This run uses the ASAP7 PDK with modified .lib files. The gates' delay, capacitance and power values were changed, so the results differ from those of the original ASAP7. The other PDK files (.lef, .gds, wire RC) are unchanged.

**config.mk**
```make
export PLATFORM = asap7
export DESIGN_NAME = alarm_siren_ctrl
export DESIGN_NICKNAME = d
export VERILOG_FILES = /design/src/rtl/alarm_pkg.sv /design/src/rtl/tone_gen.sv /design/src/rtl/alarm_siren_ctrl.sv
export SDC_FILE = /design/constraint.sdc
export NUM_CORES = 1
export LEC_CHECK = 0
export ABC_AREA = 1
export BUFFER_PORTS_ARGS = -buffer_cell BUFx2_ASAP7_75t_R
export CAP_MARGIN = 20
export CORE_UTILIZATION = 50
export CORNER = TC
export CTS_CLUSTER_SIZE = 28
export DETAILED_ROUTE_END_ITERATION = 16
export HOLD_SLACK_MARGIN = 5.0
export PLACE_DENSITY = 0.76
export SYNTH_ARGS = -nofsm -noshare
export SYNTH_HDL_FRONTEND = slang
export SYNTH_HIERARCHICAL = 1
export SYNTH_MINIMUM_KEEP_SIZE = 0
export SYNTH_SLANG_ARGS = --single-unit
export TC_NLDM_LIB_FILES = /design/modified/asap7sc7p5t_AO_RVT_TT_nldm_211120.lib /design/modified/asap7sc7p5t_INVBUF_RVT_TT_nldm_220122.lib /design/modified/asap7sc7p5t_OA_RVT_TT_nldm_211120.lib /design/modified/asap7sc7p5t_SIMPLE_RVT_TT_nldm_211120.lib /design/modified/asap7sc7p5t_SEQ_RVT_TT_nldm_220123.lib
```
**constraint.sdc**
```tcl
# times in ps, capacitances in fF
create_clock -name clk -period 250 [get_ports clk]
set_clock_uncertainty 10 [all_clocks]
set_input_delay 50 -clock clk [delete_from_list [all_inputs] [get_ports clk]]
set_output_delay 50 -clock clk [all_outputs]
set_load 10 [all_outputs]
```
**src/rtl/alarm_pkg.sv**
```systemverilog
// Shared types and constants for the alarm siren controller.
package alarm_pkg;

    // Controller states.
    typedef enum logic [2:0] {
        StIdle    = 3'd0,
        StArmed   = 3'd1,
        StGrace   = 3'd2,
        StSound   = 3'd3,
        StLockout = 3'd4
    } siren_state_t;

    localparam int unsigned DefGraceCycles = 10;
    localparam int unsigned DefSoundCycles = 100;
    localparam int unsigned DefToneHalf    = 4;

    // Width of a down-counter able to hold the value n (never below 1 bit).
    function automatic int unsigned cnt_width(input int unsigned n);
        return (n < 1) ? 1 : $clog2(n + 1);
    endfunction

endpackage

```
**src/rtl/tone_gen.sv**
```systemverilog
// Square-wave siren divider. Clears while disabled so the tone is 1 on the
// first enabled cycle, then toggles every TONE_HALF cycles.
module tone_gen
    import alarm_pkg::*;
#(
    parameter int unsigned TONE_HALF = DefToneHalf
) (
    input  logic clk,
    input  logic rst_n,
    input  logic en,
    output logic tone
);

    localparam int unsigned HW = cnt_width(TONE_HALF);

    logic [HW-1:0] cnt_q, cnt_d;
    logic          tone_q, tone_d;

    // Divider next-state: a zero count means "toggle now and reload".
    always_comb begin
        cnt_d  = '0;
        tone_d = 1'b0;
        if (en) begin
            if (cnt_q == '0) begin
                tone_d = ~tone_q;
                cnt_d  = HW'(TONE_HALF - 1);
            end else begin
                tone_d = tone_q;
                cnt_d  = cnt_q - HW'(1);
            end
        end
    end

    // Divider state registers.
    always_ff @(posedge clk or negedge rst_n) begin
        if (!rst_n) begin
            cnt_q  <= '0;
            tone_q <= 1'b0;
        end else begin
            cnt_q  <= cnt_d;
            tone_q <= tone_d;
        end
    end

    assign tone = tone_q;

endmodule

```
**src/rtl/alarm_siren_ctrl.sv**
```systemverilog
// Siren controller: entry grace period, timed siren, post-timeout lockout
// with strobe, and a saturating trip counter. Disarm always wins.
module alarm_siren_ctrl
    import alarm_pkg::*;
#(
    parameter int unsigned GRACE_CYCLES = DefGraceCycles,
    parameter int unsigned SOUND_CYCLES = DefSoundCycles,
    parameter int unsigned TONE_HALF    = DefToneHalf,
    parameter int unsigned CNT_W        = 8
) (
    input  logic             clk,
    input  logic             rst_n,
    input  logic             alarm_in,
    input  logic             secure_in,
    input  logic             disarm,
    output logic             siren,
    output logic             strobe,
    output logic             sounding,
    output logic [CNT_W-1:0] trip_count
);

    localparam int unsigned GW = cnt_width(GRACE_CYCLES);
    localparam int unsigned SW = cnt_width(SOUND_CYCLES);

    siren_state_t     state_q, state_d;
    logic [GW-1:0]    grace_q, grace_d;
    logic [SW-1:0]    sound_q, sound_d;
    logic [CNT_W-1:0] trip_q, trip_d;
    logic             strobe_q, strobe_d;
    logic             sounding_q, sounding_d;

    // Next-state and counter logic.
    always_comb begin
        state_d = state_q;
        grace_d = grace_q;
        sound_d = sound_q;
        trip_d  = trip_q;
        if (disarm) begin
            state_d = StIdle;
            grace_d = '0;
            sound_d = '0;
        end else begin
            unique case (state_q)
                StIdle: begin
                    if (secure_in) state_d = StArmed;
                end
                StArmed: begin
                    // Upstream drops secure when it raises alarm, so alarm wins.
                    if (alarm_in) begin
                        state_d = StGrace;
                        grace_d = GW'(GRACE_CYCLES - 1);
                    end else if (!secure_in) begin
                        state_d = StIdle;
                    end
                end
                StGrace: begin
                    if (grace_q == '0) begin
                        state_d = StSound;
                        sound_d = SW'(SOUND_CYCLES - 1);
                        if (trip_q != '1) trip_d = trip_q + CNT_W'(1);
                    end else begin
                        grace_d = grace_q - GW'(1);
                    end
                end
                StSound: begin
                    if (sound_q == '0) state_d = StLockout;
                    else               sound_d = sound_q - SW'(1);
                end
                StLockout: begin
                    state_d = StLockout;
                end
                default: begin
                    state_d = StIdle;
                end
            endcase
        end
    end

    // Moore outputs decoded from the next state so they register with it.
    always_comb begin
        strobe_d   = (state_d == StSound) || (state_d == StLockout);
        sounding_d = (state_d == StSound);
    end

    // State, counter and output registers.
    always_ff @(posedge clk or negedge rst_n) begin
        if (!rst_n) begin
            state_q    <= StIdle;
            grace_q    <= '0;
            sound_q    <= '0;
            trip_q     <= '0;
            strobe_q   <= 1'b0;
            sounding_q <= 1'b0;
        end else begin
            state_q    <= state_d;
            grace_q    <= grace_d;
            sound_q    <= sound_d;
            trip_q     <= trip_d;
            strobe_q   <= strobe_d;
            sounding_q <= sounding_d;
        end
    end

    // Enabled from the next state so the tone phase lines up with SOUND entry.
    tone_gen #(
        .TONE_HALF (TONE_HALF)
    ) u_tone_gen (
        .clk   (clk),
        .rst_n (rst_n),
        .en    (sounding_d),
        .tone  (siren)
    );

    assign strobe     = strobe_q;
    assign sounding   = sounding_q;
    assign trip_count = trip_q;

endmodule

```
**asap7_excerpts/config.mk**
```make
# Some lines of asap7/config.mk
# The design's config.mk overrides what is set with ?=.
export DONT_USE_CELLS          = *x1p*_ASAP7* *xp*_ASAP7*
export DONT_USE_CELLS          += SDF* ICG*
export IO_PLACER_H             ?= M4
export IO_PLACER_V             ?= M5
export MIN_ROUTING_LAYER       ?= M2
export MIN_CLK_ROUTING_LAYER   ?= M4
export MAX_ROUTING_LAYER       ?= M7
```
**asap7_excerpts/tech.lef**
```lef
# Some lines of asap7/lef/asap7_tech_1x_201209.lef
LAYER M2
  TYPE ROUTING ;
  DIRECTION HORIZONTAL ;
  WIDTH 0.018 ;
  PITCH 0.045 0.036 ;
END M2
LAYER M3
  TYPE ROUTING ;
  DIRECTION VERTICAL ;
  PITCH 0.036 ;
  WIDTH 0.018 ;
END M3
LAYER M4
  TYPE ROUTING ;
  DIRECTION HORIZONTAL ;
  PITCH 0.048 ;
  WIDTH 0.024 ;
END M4
LAYER M5
  TYPE ROUTING ;
  DIRECTION VERTICAL ;
  PITCH 0.048 ;
  WIDTH 0.024 ;
END M5
LAYER M6
  TYPE ROUTING ;
  DIRECTION HORIZONTAL ;
  PITCH 0.064 ;
  WIDTH 0.032 ;
END M6
LAYER M7
  TYPE ROUTING ;
  DIRECTION VERTICAL ;
  PITCH 0.064 ;
  WIDTH 0.032 ;
  TYPE ROUTING ;
  DIRECTION VERTICAL ;
END M7
# Some lines of asap7/lef/asap7sc7p5t_28_R_1x_220121a.lef
SITE asap7sc7p5t
  CLASS CORE ;
  SIZE 0.054 BY 0.270 ;
END asap7sc7p5t
```
**asap7_excerpts/setRC.tcl**
```tcl
# Some lines of asap7/setRC.tcl
# Resistance in kohm and capacitance in fF, per um of wire. Final timing uses extracted values instead.
set_layer_rc -layer M2 -resistance 4.62311E-02 -capacitance 1.84542E-01
set_layer_rc -layer M3 -resistance 3.63251E-02 -capacitance 1.53955E-01
set_layer_rc -layer M4 -resistance 2.03083E-02 -capacitance 1.89434E-01
set_layer_rc -layer M5 -resistance 1.93005E-02 -capacitance 1.71593E-01
set_layer_rc -layer M6 -resistance 1.18619E-02 -capacitance 1.76146E-01
set_layer_rc -layer M7 -resistance 1.25311E-02 -capacitance 1.47030E-01
set_wire_rc -signal -resistance 3.23151E-02 -capacitance 1.73323E-01
set_wire_rc -clock -resistance 5.13971E-02 -capacitance 1.44549E-01
```
**asap7_excerpts/modified/cells.lib**
```liberty
/* modified .lib (not the original values) */
/* Excerpt of the modified library that the flow read. Cells: for some kinds of gate, the type with
   the most instances after synthesis of run 1. Some cells of the worst setup path after layout of
   run 1 are included. Delay tables are given for some arcs of that path, cut to the rows and
   columns near its slews and loads. Of an arc's conditions, only those that set its delay on the
   path are kept. Further tables are examples, with their first few index points only. All files
   have the units and conditions of the first. Everything else is left out. */
/* /design/modified/asap7sc7p5t_AO_RVT_TT_nldm_211120.lib (modified) */
library (asap7sc7p5t_AO_RVT_TT_nldm_211120) {
  delay_model : table_lookup;
  capacitive_load_unit (1,ff);
  leakage_power_unit : "1pW";
  time_unit : "1ps";
  voltage_unit : "1V";
  nom_voltage : 0.7;
  lu_table_template (delay_template_7x7_x1) {
    variable_1 : input_net_transition;
    variable_2 : total_output_net_capacitance;
  }
  cell (AO21x1_ASAP7_75t_R) {
    area : 0.08748;
    leakage_power () {
      value : 127.4;
    }
    pin (Y) {
      direction : output;
      function : "(A1 * A2) + (B)";
      max_capacitance : 46.08;
    }
    pin (A1) {
      direction : input;
      capacitance : 0.739513;
    }
    pin (A2) {
      direction : input;
      capacitance : 0.758127;
    }
    pin (B) {
      direction : input;
      capacitance : 0.75908;
    }
  }
  cell (AOI21x1_ASAP7_75t_R) {
    area : 0.11664;
    pin (Y) {
      direction : output;
      function : "(!A1 * !B) + (!A2 * !B)";
      max_capacitance : 23.04;
      timing () {
        related_pin : "B";
        timing_sense : negative_unate;
        timing_type : combinational;
        when : "(A1 * !A2)";
        cell_rise (delay_template_7x7_x1) {
          index_1 ("10, 20, 40");
          index_2 ("1.44, 2.88");
          values ( \
            "11.1722, 15.513", \
            "13.6216, 17.9126", \
            "17.7021, 22.866" \
          );
        }
      }
    }
    pin (A1) {
      direction : input;
      capacitance : 1.47965;
    }
    pin (A2) {
      direction : input;
      capacitance : 1.28117;
    }
    pin (B) {
      direction : input;
      capacitance : 1.50871;
    }
  }
}
/* /design/modified/asap7sc7p5t_INVBUF_RVT_TT_nldm_220122.lib (modified) */
library (asap7sc7p5t_INVBUF_RVT_TT_nldm_211120) {
  lu_table_template (delay_template_7x7_x1) {
    variable_1 : input_net_transition;
    variable_2 : total_output_net_capacitance;
  }
  cell (BUFx6f_ASAP7_75t_R) {
    area : 0.1458;
    leakage_power () {
      value : 613.908;
    }
    pin (Y) {
      direction : output;
      function : "A";
      max_capacitance : 184.32;
      timing () {
        related_pin : "A";
        timing_sense : positive_unate;
        timing_type : combinational;
        cell_rise (delay_template_7x7_x1) {
          index_1 ("5, 10, 20");
          index_2 ("2.88, 5.76");
          values ( \
            "15.7171, 18.3081", \
            "17.5693, 20.1549", \
            "21.1063, 23.6815" \
          );
        }
      }
    }
    pin (A) {
      direction : input;
      capacitance : 1.40736;
    }
  }
  cell (INVx1_ASAP7_75t_R) {
    area : 0.04374;
    leakage_power () {
      value : 70.5991;
    }
    pin (Y) {
      direction : output;
      function : "!A";
      max_capacitance : 46.08;
      timing () {
        related_pin : "A";
        timing_sense : negative_unate;
        timing_type : combinational;
        cell_rise (delay_template_7x7_x1) {
          index_1 ("10, 20, 40, 80");
          index_2 ("1.44, 2.88, 5.76, 11.52");
          values ( \
            "8.24729, 12.2922, 20.404, 36.5235", \
            "10.8407, 15.0269, 23.0448, 39.0797", \
            "14.696, 20.0476, 28.3729, 44.3842", \
            "19.9675, 27.5059, 38.5669, 55.3468" \
          );
        }
      }
    }
    pin (A) {
      direction : input;
      capacitance : 0.570334;
    }
  }
  cell (INVx2_ASAP7_75t_R) {
    area : 0.05832;
    pin (Y) {
      direction : output;
      function : "!A";
      max_capacitance : 92.16;
      timing () {
        related_pin : "A";
        timing_sense : negative_unate;
        timing_type : combinational;
        cell_fall (delay_template_7x7_x1) {
          index_1 ("10, 20, 40");
          index_2 ("1.44, 2.88, 5.76");
          values ( \
            "5.18991, 6.98595, 10.3015", \
            "6.81251, 9.21395, 12.8558", \
            "8.94586, 12.265, 17.2044" \
          );
        }
      }
    }
    pin (A) {
      direction : input;
      capacitance : 1.09739;
    }
  }
}
/* /design/modified/asap7sc7p5t_OA_RVT_TT_nldm_211120.lib (modified) */
library (asap7sc7p5t_OA_RVT_TT_nldm_211120) {
  lu_table_template (delay_template_7x7_x1) {
    variable_1 : input_net_transition;
    variable_2 : total_output_net_capacitance;
  }
  power_lut_template (power_template_7x7_x1) {
    variable_1 : input_transition_time;
    variable_2 : total_output_net_capacitance;
  }
  cell (OA21x2_ASAP7_75t_R) {
    area : 0.10206;
    pin (Y) {
      direction : output;
      function : "(A1 * B) + (A2 * B)";
      max_capacitance : 92.16;
      timing () {
        related_pin : "A1";
        timing_sense : positive_unate;
        timing_type : combinational;
        cell_rise (delay_template_7x7_x1) {
          index_1 ("10, 20");
          index_2 ("1.44, 2.88, 5.76");
          values ( \
            "16.0116, 18.6211, 23.1477", \
            "18.3555, 20.9253, 25.4599" \
          );
        }
      }
    }
    pin (A1) {
      direction : input;
      capacitance : 0.549137;
    }
    pin (A2) {
      direction : input;
      capacitance : 0.579042;
    }
    pin (B) {
      direction : input;
      capacitance : 0.566927;
    }
  }
  cell (OAI21x1_ASAP7_75t_R) {
    area : 0.11664;
    leakage_power () {
      value : 151.292;
    }
    pin (Y) {
      direction : output;
      function : "(!A1 * !A2) + (!B)";
      max_capacitance : 46.08;
      internal_power () {
        related_pin : "B";
        when : "(!A1 * A2)";
        rise_power (power_template_7x7_x1) {
          index_1 ("5, 10, 20");
          index_2 ("0.72, 1.44, 2.88");
          values ( \
            "0.255012, 0.257751, 0.262152", \
            "0.247584, 0.252545, 0.254348", \
            "0.244356, 0.245806, 0.251524" \
          );
        }
      }
    }
    pin (A1) {
      direction : input;
      capacitance : 1.10128;
    }
    pin (A2) {
      direction : input;
      capacitance : 0.942972;
    }
    pin (B) {
      direction : input;
      capacitance : 1.23818;
    }
  }
}
/* /design/modified/asap7sc7p5t_SIMPLE_RVT_TT_nldm_211120.lib (modified) */
library (asap7sc7p5t_SIMPLE_RVT_TT_nldm_211120) {
  lu_table_template (delay_template_7x7_x1) {
    variable_1 : input_net_transition;
    variable_2 : total_output_net_capacitance;
  }
  power_lut_template (power_template_7x7_x1) {
    variable_1 : input_transition_time;
    variable_2 : total_output_net_capacitance;
  }
  cell (AND3x1_ASAP7_75t_R) {
    area : 0.08748;
    leakage_power () {
      value : 198.497;
    }
    pin (Y) {
      direction : output;
      function : "(A * B * C)";
      max_capacitance : 46.08;
    }
    pin (A) {
      direction : input;
      capacitance : 0.524882;
    }
    pin (B) {
      direction : input;
      capacitance : 0.492183;
    }
    pin (C) {
      direction : input;
      capacitance : 0.491538;
    }
  }
  cell (AND3x2_ASAP7_75t_R) {
    area : 0.10206;
    pin (Y) {
      direction : output;
      function : "(A * B * C)";
      max_capacitance : 92.16;
      timing () {
        related_pin : "A";
        timing_sense : positive_unate;
        timing_type : combinational;
        cell_rise (delay_template_7x7_x1) {
          index_1 ("10, 20");
          index_2 ("2.88, 5.76, 11.52");
          values ( \
            "29.632, 36.046, 47.1594", \
            "32.1054, 38.487, 49.7107" \
          );
        }
      }
    }
    pin (A) {
      direction : input;
      capacitance : 0.525508;
    }
    pin (B) {
      direction : input;
      capacitance : 0.490216;
    }
    pin (C) {
      direction : input;
      capacitance : 0.519861;
    }
  }
  cell (NAND2x1_ASAP7_75t_R) {
    area : 0.08748;
    leakage_power () {
      value : 98.5343;
    }
    pin (Y) {
      direction : output;
      function : "(!A) + (!B)";
      max_capacitance : 46.08;
      timing () {
        related_pin : "A";
        timing_sense : negative_unate;
        timing_type : combinational;
        cell_rise (delay_template_7x7_x1) {
          index_1 ("5, 10, 20");
          index_2 ("0.72, 1.44");
          values ( \
            "11.6224, 14.9423", \
            "13.5436, 16.9725", \
            "17.6408, 21.005" \
          );
        }
      }
    }
    pin (A) {
      direction : input;
      capacitance : 1.20802;
    }
    pin (B) {
      direction : input;
      capacitance : 1.2082;
    }
  }
  cell (NOR2x1_ASAP7_75t_R) {
    area : 0.08748;
    leakage_power () {
      value : 91.0897;
    }
    pin (Y) {
      direction : output;
      function : "(!A * !B)";
      max_capacitance : 46.08;
      timing () {
        related_pin : "A";
        timing_sense : negative_unate;
        timing_type : combinational;
        cell_rise (delay_template_7x7_x1) {
          index_1 ("5, 10, 20");
          index_2 ("0.72, 1.44");
          values ( \
            "11.4902, 14.9637", \
            "13.3517, 16.8526", \
            "16.3073, 20.2029" \
          );
        }
      }
    }
    pin (A) {
      direction : input;
      capacitance : 1.12152;
    }
    pin (B) {
      direction : input;
      capacitance : 1.13924;
    }
  }
  cell (TIEHIx1_ASAP7_75t_R) {
    area : 0.04374;
    leakage_power () {
      value : 1.45554;
    }
    pin (H) {
      direction : output;
      function : "1";
    }
  }
  cell (XOR2x2_ASAP7_75t_R) {
    area : 0.16038;
    leakage_power () {
      value : 488.162;
    }
    pin (Y) {
      direction : output;
      function : "(A * !B) + (!A * B)";
      max_capacitance : 92.16;
      timing () {
        related_pin : "A";
        timing_sense : positive_unate;
        timing_type : combinational;
        when : "!B";
        cell_rise (delay_template_7x7_x1) {
          index_1 ("5, 10, 20");
          index_2 ("1.44, 2.88, 5.76");
          values ( \
            "14.7823, 17.2893, 21.5859", \
            "15.5564, 18.0617, 22.3582", \
            "16.9918, 19.4854, 23.7669" \
          );
        }
      }
      internal_power () {
        related_pin : "B";
        when : "!A";
        rise_power (power_template_7x7_x1) {
          index_1 ("5, 10, 20");
          index_2 ("1.44, 2.88, 5.76");
          values ( \
            "0.273321, 0.281869, 0.292796", \
            "0.269453, 0.278473, 0.289552", \
            "0.265606, 0.273637, 0.280071" \
          );
        }
      }
    }
    pin (A) {
      direction : input;
      capacitance : 0.966879;
    }
    pin (B) {
      direction : input;
      capacitance : 1.02063;
    }
  }
}
/* /design/modified/asap7sc7p5t_SEQ_RVT_TT_nldm_220123.lib (modified) */
library (asap7sc7p5t_SEQ_RVT_TT_nldm_220123) {
  lu_table_template (delay_template_7x7) {
    variable_1 : input_net_transition;
    variable_2 : total_output_net_capacitance;
  }
  power_lut_template (passive_power_template_7x1) {
    variable_1 : input_transition_time;
  }
  cell (DFFASRHQNx1_ASAP7_75t_R) {
    area : 0.37908;
    leakage_power () {
      value : 533.827;
    }
    pin (QN) {
      direction : output;
      function : "IQN";
      max_capacitance : 46.08;
      timing () {
        related_pin : "CLK";
        timing_sense : non_unate;
        timing_type : rising_edge;
        cell_fall (delay_template_7x7) {
          index_1 ("40, 80");
          index_2 ("0.72, 1.44, 2.88");
          values ( \
            "42.8694, 46.8397, 53.0223", \
            "48.4446, 52.4281, 58.6124" \
          );
        }
      }
    }
    pin (CLK) {
      direction : input;
      capacitance : 0.476786;
      internal_power () {
        when : "(!D * !RESETN * !SETN * !QN)";
        rise_power (passive_power_template_7x1) {
          index_1 ("5, 10, 20");
          values ( \
            "0.317747, 0.314289, 0.308481" \
          );
        }
      }
    }
    pin (D) {
      direction : input;
      capacitance : 0.578529;
    }
    pin (RESETN) {
      direction : input;
      capacitance : 0.761984;
    }
    pin (SETN) {
      direction : input;
      capacitance : 1.11183;
    }
    ff (IQN,IQNN) {
      clear : "!SETN";
      clocked_on : "CLK";
      next_state : "!D";
      preset : "!RESETN";
    }
  }
}
```
Results with the modified .lib:
# Word level (Yosys, flattened, before mapping)

Index checks and enable logic that the tools add are counted.

Memories kept: 0
Input port bits: 5
Bits in read-only memories: 0
Word-level logic and storage cells: 55
Memory bits (writable): 0
Flip-flop bits (word level): 28
Bits in latches: 0
Output and inout port bits: 11

Divide/modulo/power cells: 0
Shift operators: 0
$add $sub $neg: 4
Muxes and demuxes: 19
Order comparisons: 0
Bitwise gates (word level): 2
Eq/ne operators: 12
Multiply operators: 0
Reductions and logical operators: 10

Operators with widths:

| cell                  | count |
|---|---|
| $mux W3               | 8 |
| $mux W7               | 3 |
| $pmux W3 S5           | 1 |
| $pmux W7 S2           | 1 |
| $mux W4               | 3 |
| $ne A3 B3 Y1 const B  | 4 |
| $eq A3 B2 Y1 const B  | 3 |
| $add A8 B1 Y8 const B | 1 |
| $ne A8 B8 Y1 const B  | 1 |
| $pmux W4 S2           | 1 |
| $logic_not A7 Y1      | 1 |
| $sub A7 B1 Y7 const B | 1 |
| $eq A3 B3 Y1 const B  | 2 |
| $logic_not A3 Y1      | 2 |
| $reduce_and A3 Y1     | 2 |
| $reduce_bool A3 Y1    | 2 |
| $logic_not A4 Y1      | 1 |
| $reduce_and A4 Y1     | 1 |
| $sub A4 B1 Y4 const B | 1 |
| $eq A3 B1 Y1 const B  | 1 |
| $sub A3 B1 Y3 const B | 1 |
| $mux W1               | 2 |
| $ne A2 B1 Y1 const B  | 1 |
| $not A1 Y1            | 2 |
| $logic_or A1 B1 Y1    | 1 |

# Depth between registers and ports, before layout

Gate-level depths: netlist of run 1.

Depth in word-level cells: 6
Mapped depth: 12

# Modules after synthesis

The synthesis of run 1 kept the hierarchy.

Modules (own cells, without submodules):

| module           | instances | seq. area each (µm²) | area an instance (µm²) | cells each |
|---|---|---|---|---|
| alarm_siren_ctrl | 1         | 9.098                | 21.214                 | 149 |
| tone_gen         | 1         | 1.516                | 2.974                  | 19 |

# Worst setup path before layout of run 1

Ideal clock, no wire load.

Path type: reg2reg
Start: reg grace_q[0]
End: reg u_tone_gen.cnt_q[2]
Clock period less this slack: 240.0 ps
Path buffers: 1
Slack: 10.0 ps
Data required time: 227.5 ps
Arrival: 217.5 ps
Cell stages (with the launch flop): 10
Cells stage by stage: DFFASRHQNx1 > AND4x2 > BUFx6f > INVx3 > OAI21x1 > OAI21x1 > INVx1 > INVx2 > AOI21x1 > AND2x4

Cells in the longest elaborated chain, start to end: 6

Ends and longest elaborated chain:

| element                       | line                   | source |
|---|---|---|
| start, declared               | alarm_siren_ctrl.sv:26 | `logic [GW-1:0] grace_q, grace_d;` |
| start signal, assigned        | alarm_siren_ctrl.sv:96 | `grace_q <= grace_d;` |
| $logic_not A4 Y1              | alarm_siren_ctrl.sv:57 | `if (grace_q == '0) begin` |
| $mux W3                       | alarm_siren_ctrl.sv:57 |  |
| $pmux W3 S5                   | alarm_siren_ctrl.sv:43 | `unique case (state_q)` |
| $mux W3                       | alarm_siren_ctrl.sv:38 | `if (disarm) begin` |
| $eq A3 B2 Y1                  | alarm_siren_ctrl.sv:82 | `sounding_d = (state_d == StSound);` |
| named net sounding_d          | alarm_siren_ctrl.sv:30 | `logic sounding_q, sounding_d;` |
| $mux W3                       | tone_gen.sv:23         | `if (en) begin` |
| named net u_tone_gen.cnt_d[2] | tone_gen.sv:16         | `logic [HW-1:0] cnt_q, cnt_d;` |
| end signal, assigned          | tone_gen.sv:40         | `cnt_q <= cnt_d;` |
| end, declared                 | tone_gen.sv:16         |  |

The timed path passes the listed nets, and every way through them passes these cells.
A chain may end at the register's enable or synchronous reset.

# Worst setup path after layout of run 1

Start: reg state_q[0]
End: reg u_tone_gen.cnt_q[2]

Cells in the longest elaborated chain, start to end: 6
Elaborated cells on any way between the ends: 14
Classes of those cells: 5 x eq/ne; 8 x mux; 1 x reduce/logical

Ends and longest elaborated chain:

| element                       | line                   | source |
|---|---|---|
| start, declared               | alarm_siren_ctrl.sv:25 | `siren_state_t state_q, state_d;` |
| start signal, assigned        | alarm_siren_ctrl.sv:88 | `state_q <= StIdle;` |
| start signal, assigned        | alarm_siren_ctrl.sv:95 | `state_q <= state_d;` |
| $mux W3                       | alarm_siren_ctrl.sv:52 | `end else if (!secure_in) begin` |
| $mux W3                       | alarm_siren_ctrl.sv:49 | `if (alarm_in) begin` |
| $pmux W3 S5 (*)               | alarm_siren_ctrl.sv:43 |  |
| $mux W3 (*)                   | alarm_siren_ctrl.sv:38 |  |
| $eq A3 B2 Y1 (*)              | alarm_siren_ctrl.sv:82 |  |
| named net sounding_d          | alarm_siren_ctrl.sv:30 |  |
| $mux W3 (*)                   | tone_gen.sv:23         |  |
| named net u_tone_gen.cnt_d[2] | tone_gen.sv:16         |  |

The timed path passes the listed nets; every way through them passes the cells marked *.

# Use of the excerpt's cells after synthesis of run 1

Cells by type:

| library cell                  | count | total area (µm²) |
|---|---|---|
| DFFASRHQNx1                   | 28    | 10.614 |
| INVx1                         | 26    | 1.137 |
| OAI21x1                       | 19    | 2.216 |
| AND3x1                        | 14    | 1.225 |
| XOR2x2                        | 9     | 1.443 |
| NOR2x1                        | 9     | 0.787 |
| AO21x1                        | 8     | 0.700 |
| NAND2x1                       | 8     | 0.700 |
| OA21x2                        | 5     | 0.510 |
| INVx2                         | 4     | 0.233 |
| BUFx6f                        | 2     | 0.292 |
| AOI21x1                       | 2     | 0.233 |
| TIEHIx1                       | 2     | 0.087 |
| types not in the excerpt (11) | 32    | 4.010 |
| all cells                     | 168   | 24.188 |

# Worst setup path after layout of run 1, arc by arc

With extracted wires. A load is pins plus wire; the timer also models wire resistance, so a delay can differ from the table's value at that load.

Path type: reg2reg
Clock arrival at the launching flip-flop: 56.4 ps

Arcs:

| library cell | pins    | edges      | wire delay to the input (ps) | slew at the input (ps) | fanout | output load (fF) | arc delay (ps) | output arrival (ps) |
|---|---|---|---|---|---|---|---|---|
| DFFASRHQNx1  | CLK->QN | rise->fall | 0.0                          | 50.1                   | 4      | 2.38             | 52.2           | 108.6 |
| INVx1        | A->Y    | fall->rise | 0.2                          | 24.0                   | 3      | 2.46             | 14.6           | 123.4 |
| AND3x2       | A->Y    | rise->rise | 0.1                          | 19.4                   | 4      | 3.87             | 34.0           | 157.6 |
| OAI21x1      | B->Y    | rise->fall | 0.4                          | 23.5                   | 2      | 1.87             | 12.2           | 170.1 |
| INVx1        | A->Y    | fall->rise | 0.1                          | 14.1                   | 2      | 1.88             | 10.5           | 180.7 |
| OA21x2       | A1->Y   | rise->rise | 0.1                          | 14.5                   | 2      | 1.91             | 17.9           | 198.6 |
| OAI21x1      | B->Y    | rise->fall | 0.1                          | 10.4                   | 2      | 1.89             | 9.4            | 208.1 |
| INVx1        | A->Y    | fall->rise | 0.1                          | 13.9                   | 6      | 5.37             | 20.0           | 228.2 |
| INVx2        | A->Y    | rise->fall | 0.7                          | 36.8                   | 2      | 3.15             | 12.1           | 241.0 |
| AOI21x1      | B->Y    | fall->rise | 0.1                          | 13.8                   | 2      | 1.99             | 13.7           | 254.9 |
| AND2x4       | B->Y    | rise->rise | 0.1                          | 20.5                   | 1      | 0.69             | 18.9           | 273.9 |

Arrival: 274.0 ps
Data required time: 285.5 ps
Slack: 11.5 ps

Results with the modified .lib:
==> PnR_summary.wiki, run 1 <==
{| class="wikitable"
! Metric !! Value
|-
| Outcome || complete, no violations
|-
| Post-cts resize count || 0
|-
| WP data arrival || approximately 270 ps
|-
| Final Hold Vio Count || 0
|-
| Critical path capture point type || flop
|-
| Kind of launch point of the worst setup path || flop
|-
| Clk slew on worst S/H paths || 50 ps
|-
| Number of max-slew violations in the final report || 0
|-
| Routed vias/inst || ~5.8
|-
| Tightest Hold Check Type || in -> reg
|-
| Count of buffer and inverter cells on the critical path || 4
|-
| Via count of the first global-routing pass || 1441
|-
| Via count || 1544
|-
| Standard-cell row count || 25
|-
| Detailed placement HPWL || 287 um
|-
| Total global routing overflow || 0
|-
| Number of setup violations in the final report || 0
|-
| Starting DRC count in detailed routing || 21
|-
| Critical path type || reg -> reg
|-
| Area growth from synthesis to final layout || 17.9%
|-
| Slowest stage cell, crit path || DFFASRHQNx1_ASAP7_75t_R
|-
| Sum of negative setup slack || 0 ps
|-
| Number of storage elements in the synthesis netlist || 28
|-
| CTS Root Buffer Type || BUFx2_ASAP7_75t_R
|-
| Min cycle time layout || 239 ps
|-
| Clock network latency to the later pin of the worst-skew pair || roughly 57 ps
|-
| Multi-input gate area || 11.7 um2
|-
| TritonCTS clock tree || done
|-
| Cell family contributing the most delay on the critical path || buffers and inverters
|-
| Netlist cell types || 24
|-
| Diode count || 0
|-
| Unrepaired setup endpoints after global routing || false
|-
| Cell leakage power || 0.0337 uW
|-
| Worst Hold Slack || 6.46 ps
|-
| Routability congestion estimate || 0.514
|-
| Portion of the post-synthesis area used by sequential elements || 43.9%
|-
| Area share of the largest cell type after synthesis || 43.9%
|-
| Fillers || 273
|-
| Gate Count Post-Synth || around 170
|-
| Headroom to the max-slew limit || 59.5%
|-
| Pre-antenna DRT Iters || 2
|-
| CP cell instances || INVx1 -> AND3x2 -> OAI21x1 -> INVx1 -> OA21x2 -> OAI21x1 -> INVx1 -> INVx2 -> AOI21x1 -> AND2x4
|-
| Area of the core region || 46.7 um2
|-
| Post-DR wirelength/cell || 1.35 um
|-
| Top cells by area in the synthesized netlist || DFFASRHQNx1_ASAP7_75t_R (44%), OAI21x1_ASAP7_75t_R (9.2%), XOR2x2_ASAP7_75t_R (6.0%), AND3x1_ASAP7_75t_R (5.1%), INVx1_ASAP7_75t_R (4.7%)
|-
| GRT Resource Usage Total || 6.09%
|-
| Floorplan die height || roughly 9.0 um
|-
| Initial Utilization || 51.8%
|-
| Proportion of layout cells with a drive suffix above 1 || 28.1%
|-
| Highest-count cells in the layout ignoring fill and taps || DFFASRHQNx1_ASAP7_75t_R (28), TIEHIx1_ASAP7_75t_R (28), INVx1_ASAP7_75t_R (26)
|-
| Yosys warning count || 33
|-
| Tightest Pin Transition || 129 ps
|-
| Worst path most repeated cell || INVx1_ASAP7_75t_R
|-
| Data required time of the critical path || 285 ps
|-
| Final Net Count || 223
|-
| Global-route wire length before repair || 628 um
|-
| Maximum operating frequency || 4.19 GHz
|-
| Mapped Area || 24.2 um2
|-
| Final worst path period share || 95.4%
|-
| Pwr Density || 11900 mW/mm2
|-
| Pin count of the biggest net entering global routing || 29
|-
| Leading area contributor after synthesis || DFFASRHQNx1_ASAP7_75t_R
|-
| Largest fanout of any net on the critical path || 6
|-
| Sequential standard cell area || 10.6 um2
|-
| Mean cell area of the mapped netlist || around 0.14 um2
|-
| Die width || 8.96 um
|-
| Antenna-violating nets left || 0
|-
| Routed Wire Length || roughly 360 um
|-
| Number of violations of the max-capacitance limit || 0
|-
| Post-CTS Setup Bufs || 0
|-
| Maximum clock path buffer count || 2
|-
| Largest stage delay on the critical path || 52 ps
|-
| Cts bufs inserted || 3
|-
| I/O Pins || 16
|-
| Number of buffers added to fix hold violations after cts || 0
|-
| CTS Sinks || 28
|-
| DR DRC count || 0
|-
| Port Buf Inserts || 15
|-
| Maximum level of the CTS H-tree || 1
|-
| Die Outline Area || between 80 and 90 um2
|-
| Largest vdd supply drop || 3000 uV
|}
## tightest hold or removal path, cell delays in order
cell and delay [ps]:
BUFx2_ASAP7_75t_R 17, INVx2_ASAP7_75t_R 12, OAI21x1_ASAP7_75t_R 7, INVx1_ASAP7_75t_R 5
## worst paths after layout
path / slack [ps] / endpoint / startpoint / cells past startpoint
min in group asynchronous: 12 / trip_count[1] / rst_n / 1
worst min register to register: 31 / sound_q[3] / sound_q[3] / 1
worst max-delay path: 11 / u_tone_gen/cnt_q[2] / state_q[0] / 10
worst min-delay path: 6 / state_q[0] / disarm / 4
worst max register to register: 11 / u_tone_gen/cnt_q[2] / state_q[0] / 10
max in group asynchronous: 193 / sound_q[1] / rst_n / 1
## Yosys cell counts
| master | n |
|---|---|
| AND2x4_ASAP7_75t_R | 3 |
| OAI21x1_ASAP7_75t_R | 19 |
| NAND2x1_ASAP7_75t_R | 8 |
| INVx4_ASAP7_75t_R | 1 |
| AOI221x1_ASAP7_75t_R | 2 |
| TIEHIx1_ASAP7_75t_R | 2 |
| INVx3_ASAP7_75t_R | 1 |
| OA21x2_ASAP7_75t_R | 5 |
| DFFASRHQNx1_ASAP7_75t_R | 28 |
| AND4x2_ASAP7_75t_R | 1 |
| OAI22x1_ASAP7_75t_R | 6 |
| AND4x1_ASAP7_75t_R | 6 |
| BUFx6f_ASAP7_75t_R | 2 |
| AOI211x1_ASAP7_75t_R | 1 |
| AO21x1_ASAP7_75t_R | 8 |
| XNOR2x2_ASAP7_75t_R | 2 |
| INVx1_ASAP7_75t_R | 26 |
| AND2x2_ASAP7_75t_R | 7 |
| INVx2_ASAP7_75t_R | 4 |
| AOI21x1_ASAP7_75t_R | 2 |
| NAND2x2_ASAP7_75t_R | 2 |
| NOR2x1_ASAP7_75t_R | 9 |
| XOR2x2_ASAP7_75t_R | 9 |
| AND3x1_ASAP7_75t_R | 14 |
## stage by stage
step | total power (uW) | cell area (um2) | setup slack (ps) | cells | util, %
floorplan | 246 | 25.3 | 10.0 | 194 | -
global placement | 268 | 28.1 | 20.1 | 263 | 60.3
detailed placement | 268 | 28.1 | 15.1 | 263 | 60.3
CTS | 341 | 28.5 | 6.41 | 267 | 61.1
global route | 350 | 28.5 | 1.96 | 267 | 61.1
finish | 339 | 28.5 | 11.5 | 267 | 61.1
## where the power goes
group	leakage, uW	total, uW	switching, uW	internal [uW]
combinational	0.0251	129	79.6	49.1
clock	0.000665	75.6	39.9	35.8
sequential	0.00798	135	12.8	122
## flip-flops by register name, summed over array words and instances, names as in the netlist
name and flops:
u_tone_gen/cnt_q 3, strobe 1, u_tone_gen/tone 1, sound_q 7, grace_q 4, sounding 1
trip_count 8, state_q 3
## cell type report
cell class	count	area share, %
Clock buffer	4	1.38
Inverter	32	5.37
Multi-Input combinational cell	104	41.0
Sequential cell	28	37.2
Tap cell	50	5.11
Tie cell	28	4.29
Timing Repair Buffer	21	5.67
## cells by family (layout without fill, tap and decap cells)
logic type	count (synthesis)	after routing	share of synthesized area, %
compound gates	43	43	21.2
xor+xnor	11	11	7.29
buf+inv	34	57	7.53
flops	28	28	43.9
other cells	2	28	0.362
simple gates	50	50	19.8
## layer usage
metal / track usage (%) / routed length [um]
M2: 14.4 / 150
M3: 11.9 / 174
M4: 1.68 / 28
M5: 1.76 / 9
M6: 0 / 0
M7: 0 / 0
Note: power is estimated with default switching activity, not from simulation.
==> run 2: changes to the inputs <==
--- a/config.mk
+++ b/config.mk
@@ -5,9 +5,7 @@
 export SDC_FILE = /design/constraint.sdc
 export NUM_CORES = 1
 export LEC_CHECK = 0
-export ABC_AREA = 1
 export BUFFER_PORTS_ARGS = -buffer_cell BUFx2_ASAP7_75t_R
-export CAP_MARGIN = 20
 export CORE_UTILIZATION = 50
 export CORNER = TC
 export CTS_CLUSTER_SIZE = 28
Results with the modified .lib:
==> run 2 against run 1 <==
  * Combinational power decreased by 15%
  * Synthesized area shrank 10%
  * Largest cell class is now sequential cells
  * Final cell count shrank 6.0%
  * Die area is 7.8% lower
  * Critical path type unchanged
  * The flow now finishes with violations (negative setup slack)
  * Count of clock-buffer cells in the layout down 1
  * Highest routed layer unchanged
  * Final area down 5.9%
==> PnR_summary.wiki, run 2 <==
{| class="wikitable"
! Metric !! Value
|-
| Outcome || complete, but fails checks (was complete, no violations)
|-
| Failing checks || negative setup slack
|-
| Number of max-slew violations in the final report || 0 (unchanged)
|-
| Global-route wire length before repair || 628 um (unchanged)
|-
| Clock network latency to the later pin of the worst-skew pair || 58 ps (was 57 ps)
|-
| CTS Root Buffer Type || BUFx2_ASAP7_75t_R (unchanged)
|-
| GRT Resource Usage Total || 6.41% (was 6.09%)
|-
| Tightest Pin Transition || 132 ps (was 129 ps)
|-
| Area share of and/or/nand/nor cells after synthesis || 23.0% (was 19.8%)
|-
| Clk slew on worst S/H paths || 53 ps (was 50 ps)
|-
| Standard-cell row count || 24 (was 25)
|-
| Portion of the post-synthesis area used by sequential elements || 48.8% (was 43.9%)
|-
| Data required time of the critical path || 292 ps (was 285 ps)
|-
| Tightest Hold Check Type || in -> async (was in -> reg)
|-
| WP data arrival || 297 ps (was 274 ps)
|-
| Floorplan die height || 8.60 um (was 8.96 um)
|-
| Die Outline Area || 73.9 um2 (was 80.2 um2)
|-
| Setup slack of the worst register-to-register path || -6 ps (was 11 ps)
|-
| DR DRC count || 0 (unchanged)
|-
| Routed Wire Length || 380 um (was 361 um)
|-
| Adder-cell share of the synthesized area || 0% (unchanged)
|-
| Largest fanout of any net on the critical path || 3 (was 6)
|-
| Area growth from synthesis to final layout || 23.3% (was 17.9%)
|-
| Final instance area || 26.8 um2 (was 28.5 um2)
|-
| CTS Sinks || 28 (unchanged)
|-
| Cts bufs inserted || 3 (unchanged)
|-
| Cell with the most instances after synthesis || DFFASRHQNx1_ASAP7_75t_R (unchanged)
|-
| Max FFs per register || 8 (unchanged)
|-
| Proportion of layout cells with a drive suffix above 1 || 32.5% (was 28.1%)
|-
| TritonCTS clock tree || done (unchanged)
|-
| Post-DR wirelength/cell || 1.51 um (was 1.35 um)
|-
| Final worst-path setup slack || -5.74 ps (was 11.5 ps)
|-
| Die width || 8.60 um (was 8.96 um)
|-
| Via count of the first global-routing pass || 1452 (was 1441)
|-
| Unrepaired setup endpoints after global routing || true (was false)
|-
| Headroom to the max-slew limit || 58.7% (was 59.5%)
|-
| Initial Utilization || 51.4% (was 51.8%)
|-
| Detailed-routed wire length on M4 || 24 um (was 28 um)
|-
| Number of setup violations in the final report || 1 (was 0)
|-
| Most used flip-flop cell after synthesis || DFFASRHQNx1_ASAP7_75t_R (unchanged)
|-
| Top cells by area in the synthesized netlist || DFFASRHQNx1_ASAP7_75t_R (49%), AND3x1_ASAP7_75t_R (4.8%), INVx1_ASAP7_75t_R (4.4%), XNOR2x2_ASAP7_75t_R (4.4%), OA21x2_ASAP7_75t_R (3.3%) (was DFFASRHQNx1_ASAP7_75t_R (44%), OAI21x1_ASAP7_75t_R (9.2%), XOR2x2_ASAP7_75t_R (6.0%), AND3x1_ASAP7_75t_R (5.1%), INVx1_ASAP7_75t_R (4.7%))
|-
| Maximum operating frequency || 3.91 GHz (was 4.19 GHz)
|-
| Maximum clock path buffer count || 2 (unchanged)
|-
| Final worst path period share || 102% (was 95.4%)
|-
| Netlist cell types || 29 (was 24)
|-
| Port Buf Inserts || 15 (unchanged)
|-
| Standard cell area after detailed placement || 26.4 um2 (was 28.1 um2)
|-
| Cell leakage power || 0.0327 uW (was 0.0337 uW)
|-
| I/O Pins || 16 (unchanged)
|-
| Worst-case reg-to-reg path depth || 5 (was 10)
|-
| Min cycle time layout || 256 ps (was 239 ps)
|-
| Reg-to-reg endpoint || trip_count[4] (was u_tone_gen/cnt_q[2])
|-
| Kind of launch point of the worst setup path || flop (unchanged)
|-
| XOR/XNOR Fraction of Synth Area || 6.03% (was 7.29%)
|-
| Wire length the detailed router placed on M2 || 140 um (was 150 um)
|-
| Area of the core region || 42.3 um2 (was 46.7 um2)
|-
| Gate Count Post-Synth || 146 (was 168)
|-
| Total global routing overflow || 0 (unchanged)
|-
| Final Net Count || 209 (was 223)
|-
| Pwr Density || 11000 mW/mm2 (was 11900 mW/mm2)
|-
| Largest vdd supply drop || 2740 uV (was 3000 uV)
|-
| Mapped Area || 21.8 um2 (was 24.2 um2)
|-
| Detailed placement HPWL || 291 um (was 287 um)
|-
| Highest-count cells in the layout ignoring fill and taps || DFFASRHQNx1_ASAP7_75t_R (28), TIEHIx1_ASAP7_75t_R (28), INVx1_ASAP7_75t_R (22) (was DFFASRHQNx1_ASAP7_75t_R (28), TIEHIx1_ASAP7_75t_R (28), INVx1_ASAP7_75t_R (26))
|-
| Mean cell area of the mapped netlist || 0.149 um2 (was 0.144 um2)
|-
| Area share of the largest cell type after synthesis || 48.8% (was 43.9%)
|-
| Number of buffers added to fix hold violations after cts || 0 (unchanged)
|-
| Total power after layout || 296 uW (was 339 uW)
|-
| Starting DRC count in detailed routing || 32 (was 21)
|-
| Amount of wire on M3 after detailed routing || 202 um (was 174 um)
|-
| Complex-gate fraction of the synthesized area || 16.3% (was 21.2%)
|-
| Pre-antenna DRT Iters || 2 (unchanged)
|-
| Leading area contributor after synthesis || DFFASRHQNx1_ASAP7_75t_R (unchanged)
|-
| Critical path type || reg -> reg (unchanged)
|-
| Diode count || 0 (unchanged)
|-
| Number of storage elements in the synthesis netlist || 28 (unchanged)
|-
| Final Hold Vio Count || 0 (unchanged)
|-
| Fraction of registers with async set/reset || 100% (unchanged)
|-
| Crit Reg-Reg Startpoint || trip_count[4] (was state_q[0])
|-
| Place WS || -11.1 ps (was 15.1 ps)
|-
| Number of violations of the max-capacitance limit || 0 (unchanged)
|-
| Maximum level of the CTS H-tree || 1 (unchanged)
|-
| Routability congestion estimate || 0.513 (was 0.514)
|-
| Top cells by instance count after synthesis || DFFASRHQNx1_ASAP7_75t_R (28), INVx1_ASAP7_75t_R (22), AND3x1_ASAP7_75t_R (12), AND2x2_ASAP7_75t_R (7), OA21x2_ASAP7_75t_R (7) (was DFFASRHQNx1_ASAP7_75t_R (28), INVx1_ASAP7_75t_R (26), OAI21x1_ASAP7_75t_R (19), AND3x1_ASAP7_75t_R (14))
|-
| Combinational family with the most area after synthesis || simple AND/OR/NAND/NOR gates (was compound AO/OA/AOI/OAI gates)
|-
| Pin count of the biggest net entering global routing || 29 (unchanged)
|-
| Yosys warning count || 33 (unchanged)
|-
| Critical path capture point type || flop (unchanged)
|-
| Antenna-violating nets left || 0 (unchanged)
|-
| Via count || 1543 (was 1544)
|-
| Routed vias/inst || 6.15 (was 5.78)
|}
run 2: layer usage:
layer / vias to the layer above / share of wire, % / track usage (%)
M5: 0 / 3.4 / 2.53
M4: 14 / 6.3 / 1.54
M2: 873 / 37 / 13.5
M7: - / 0 / 0
M1: 584 / - / -
M3: 72 / 53 / 13.5
M6: 0 / 0 / 0
run 2: where the power goes:
| group | total (uW) | internal [uW] | switching, uW | leakage (uW) |
|---|---|---|---|---|
| Combinational | 110 | 47.1 | 63.2 | 0.0242 |
| Clock | 61.3 | 19.1 | 42.2 | 0.000448 |
| Sequential | 125 | 118 | 6.86 | 0.00802 |
run 2: logic make-up (layout without fill, tap and decap cells):
logic type	count (synthesis)	after routing
other	2	28
xor gates and xnor gates	8	8
AOI/OAI and AO/OA	30	30
DFF	28	28
and+or+nand+nor	53	53
buffers and inverters	25	56
run 2: area by class of cell:
class	instances	area, um2
tie	28	1.22
sequential	28	10.6
inverter	22	0.962
clock inverter	1	0.0875
timing repair buffer	30	2.45
clock buffer	3	0.219
fill	233	15.5
multi-input combinational	91	9.89
tap	48	1.40
run 2: critical path, stage by stage, from the launching register on:
cell	delay, ps
DFFASRHQNx1_ASAP7_75t_R	48
OR5x1_ASAP7_75t_R	61
OR4x1_ASAP7_75t_R	52
NAND2x1_ASAP7_75t_R	26
OR5x2_ASAP7_75t_R	35
XNOR2x1_ASAP7_75t_R	15
run 2: timing repair:
item,CTS,global route
pin swaps,1,1
gates resized for setup,1,2
setup endpoints to repair,4,5
setup buffers,1,0
run 2: stage by stage:
stage / cells / setup TNS, ps / utilization, % / hold slack, ps
after floorplan: 172 / -11.6 / - / 25.6
after global placement: 246 / -0.252 / 62.4 / 28.5
final: 251 / -5.74 / 63.4 / 10.3
after CTS: 251 / -5.02 / 63.3 / 12.4
after detailed placement: 246 / -11.1 / 62.4 / 29.8
after global routing: 251 / -19.6 / 63.4 / 11.3
run 2: worst max path at each step:
stage	from	endpoint	slack, ps	cells after the start
after floorplan	trip_count[1]	trip_count[4]	-12	5
after global placement	trip_count[3]	trip_count[4]	-0.3	5
after detailed placement	trip_count[3]	trip_count[4]	-11	5
after CTS	trip_count[4]	trip_count[4]	-5	5
after global routing	trip_count[4]	trip_count[4]	-14	5
final	trip_count[4]	trip_count[4]	-6	5
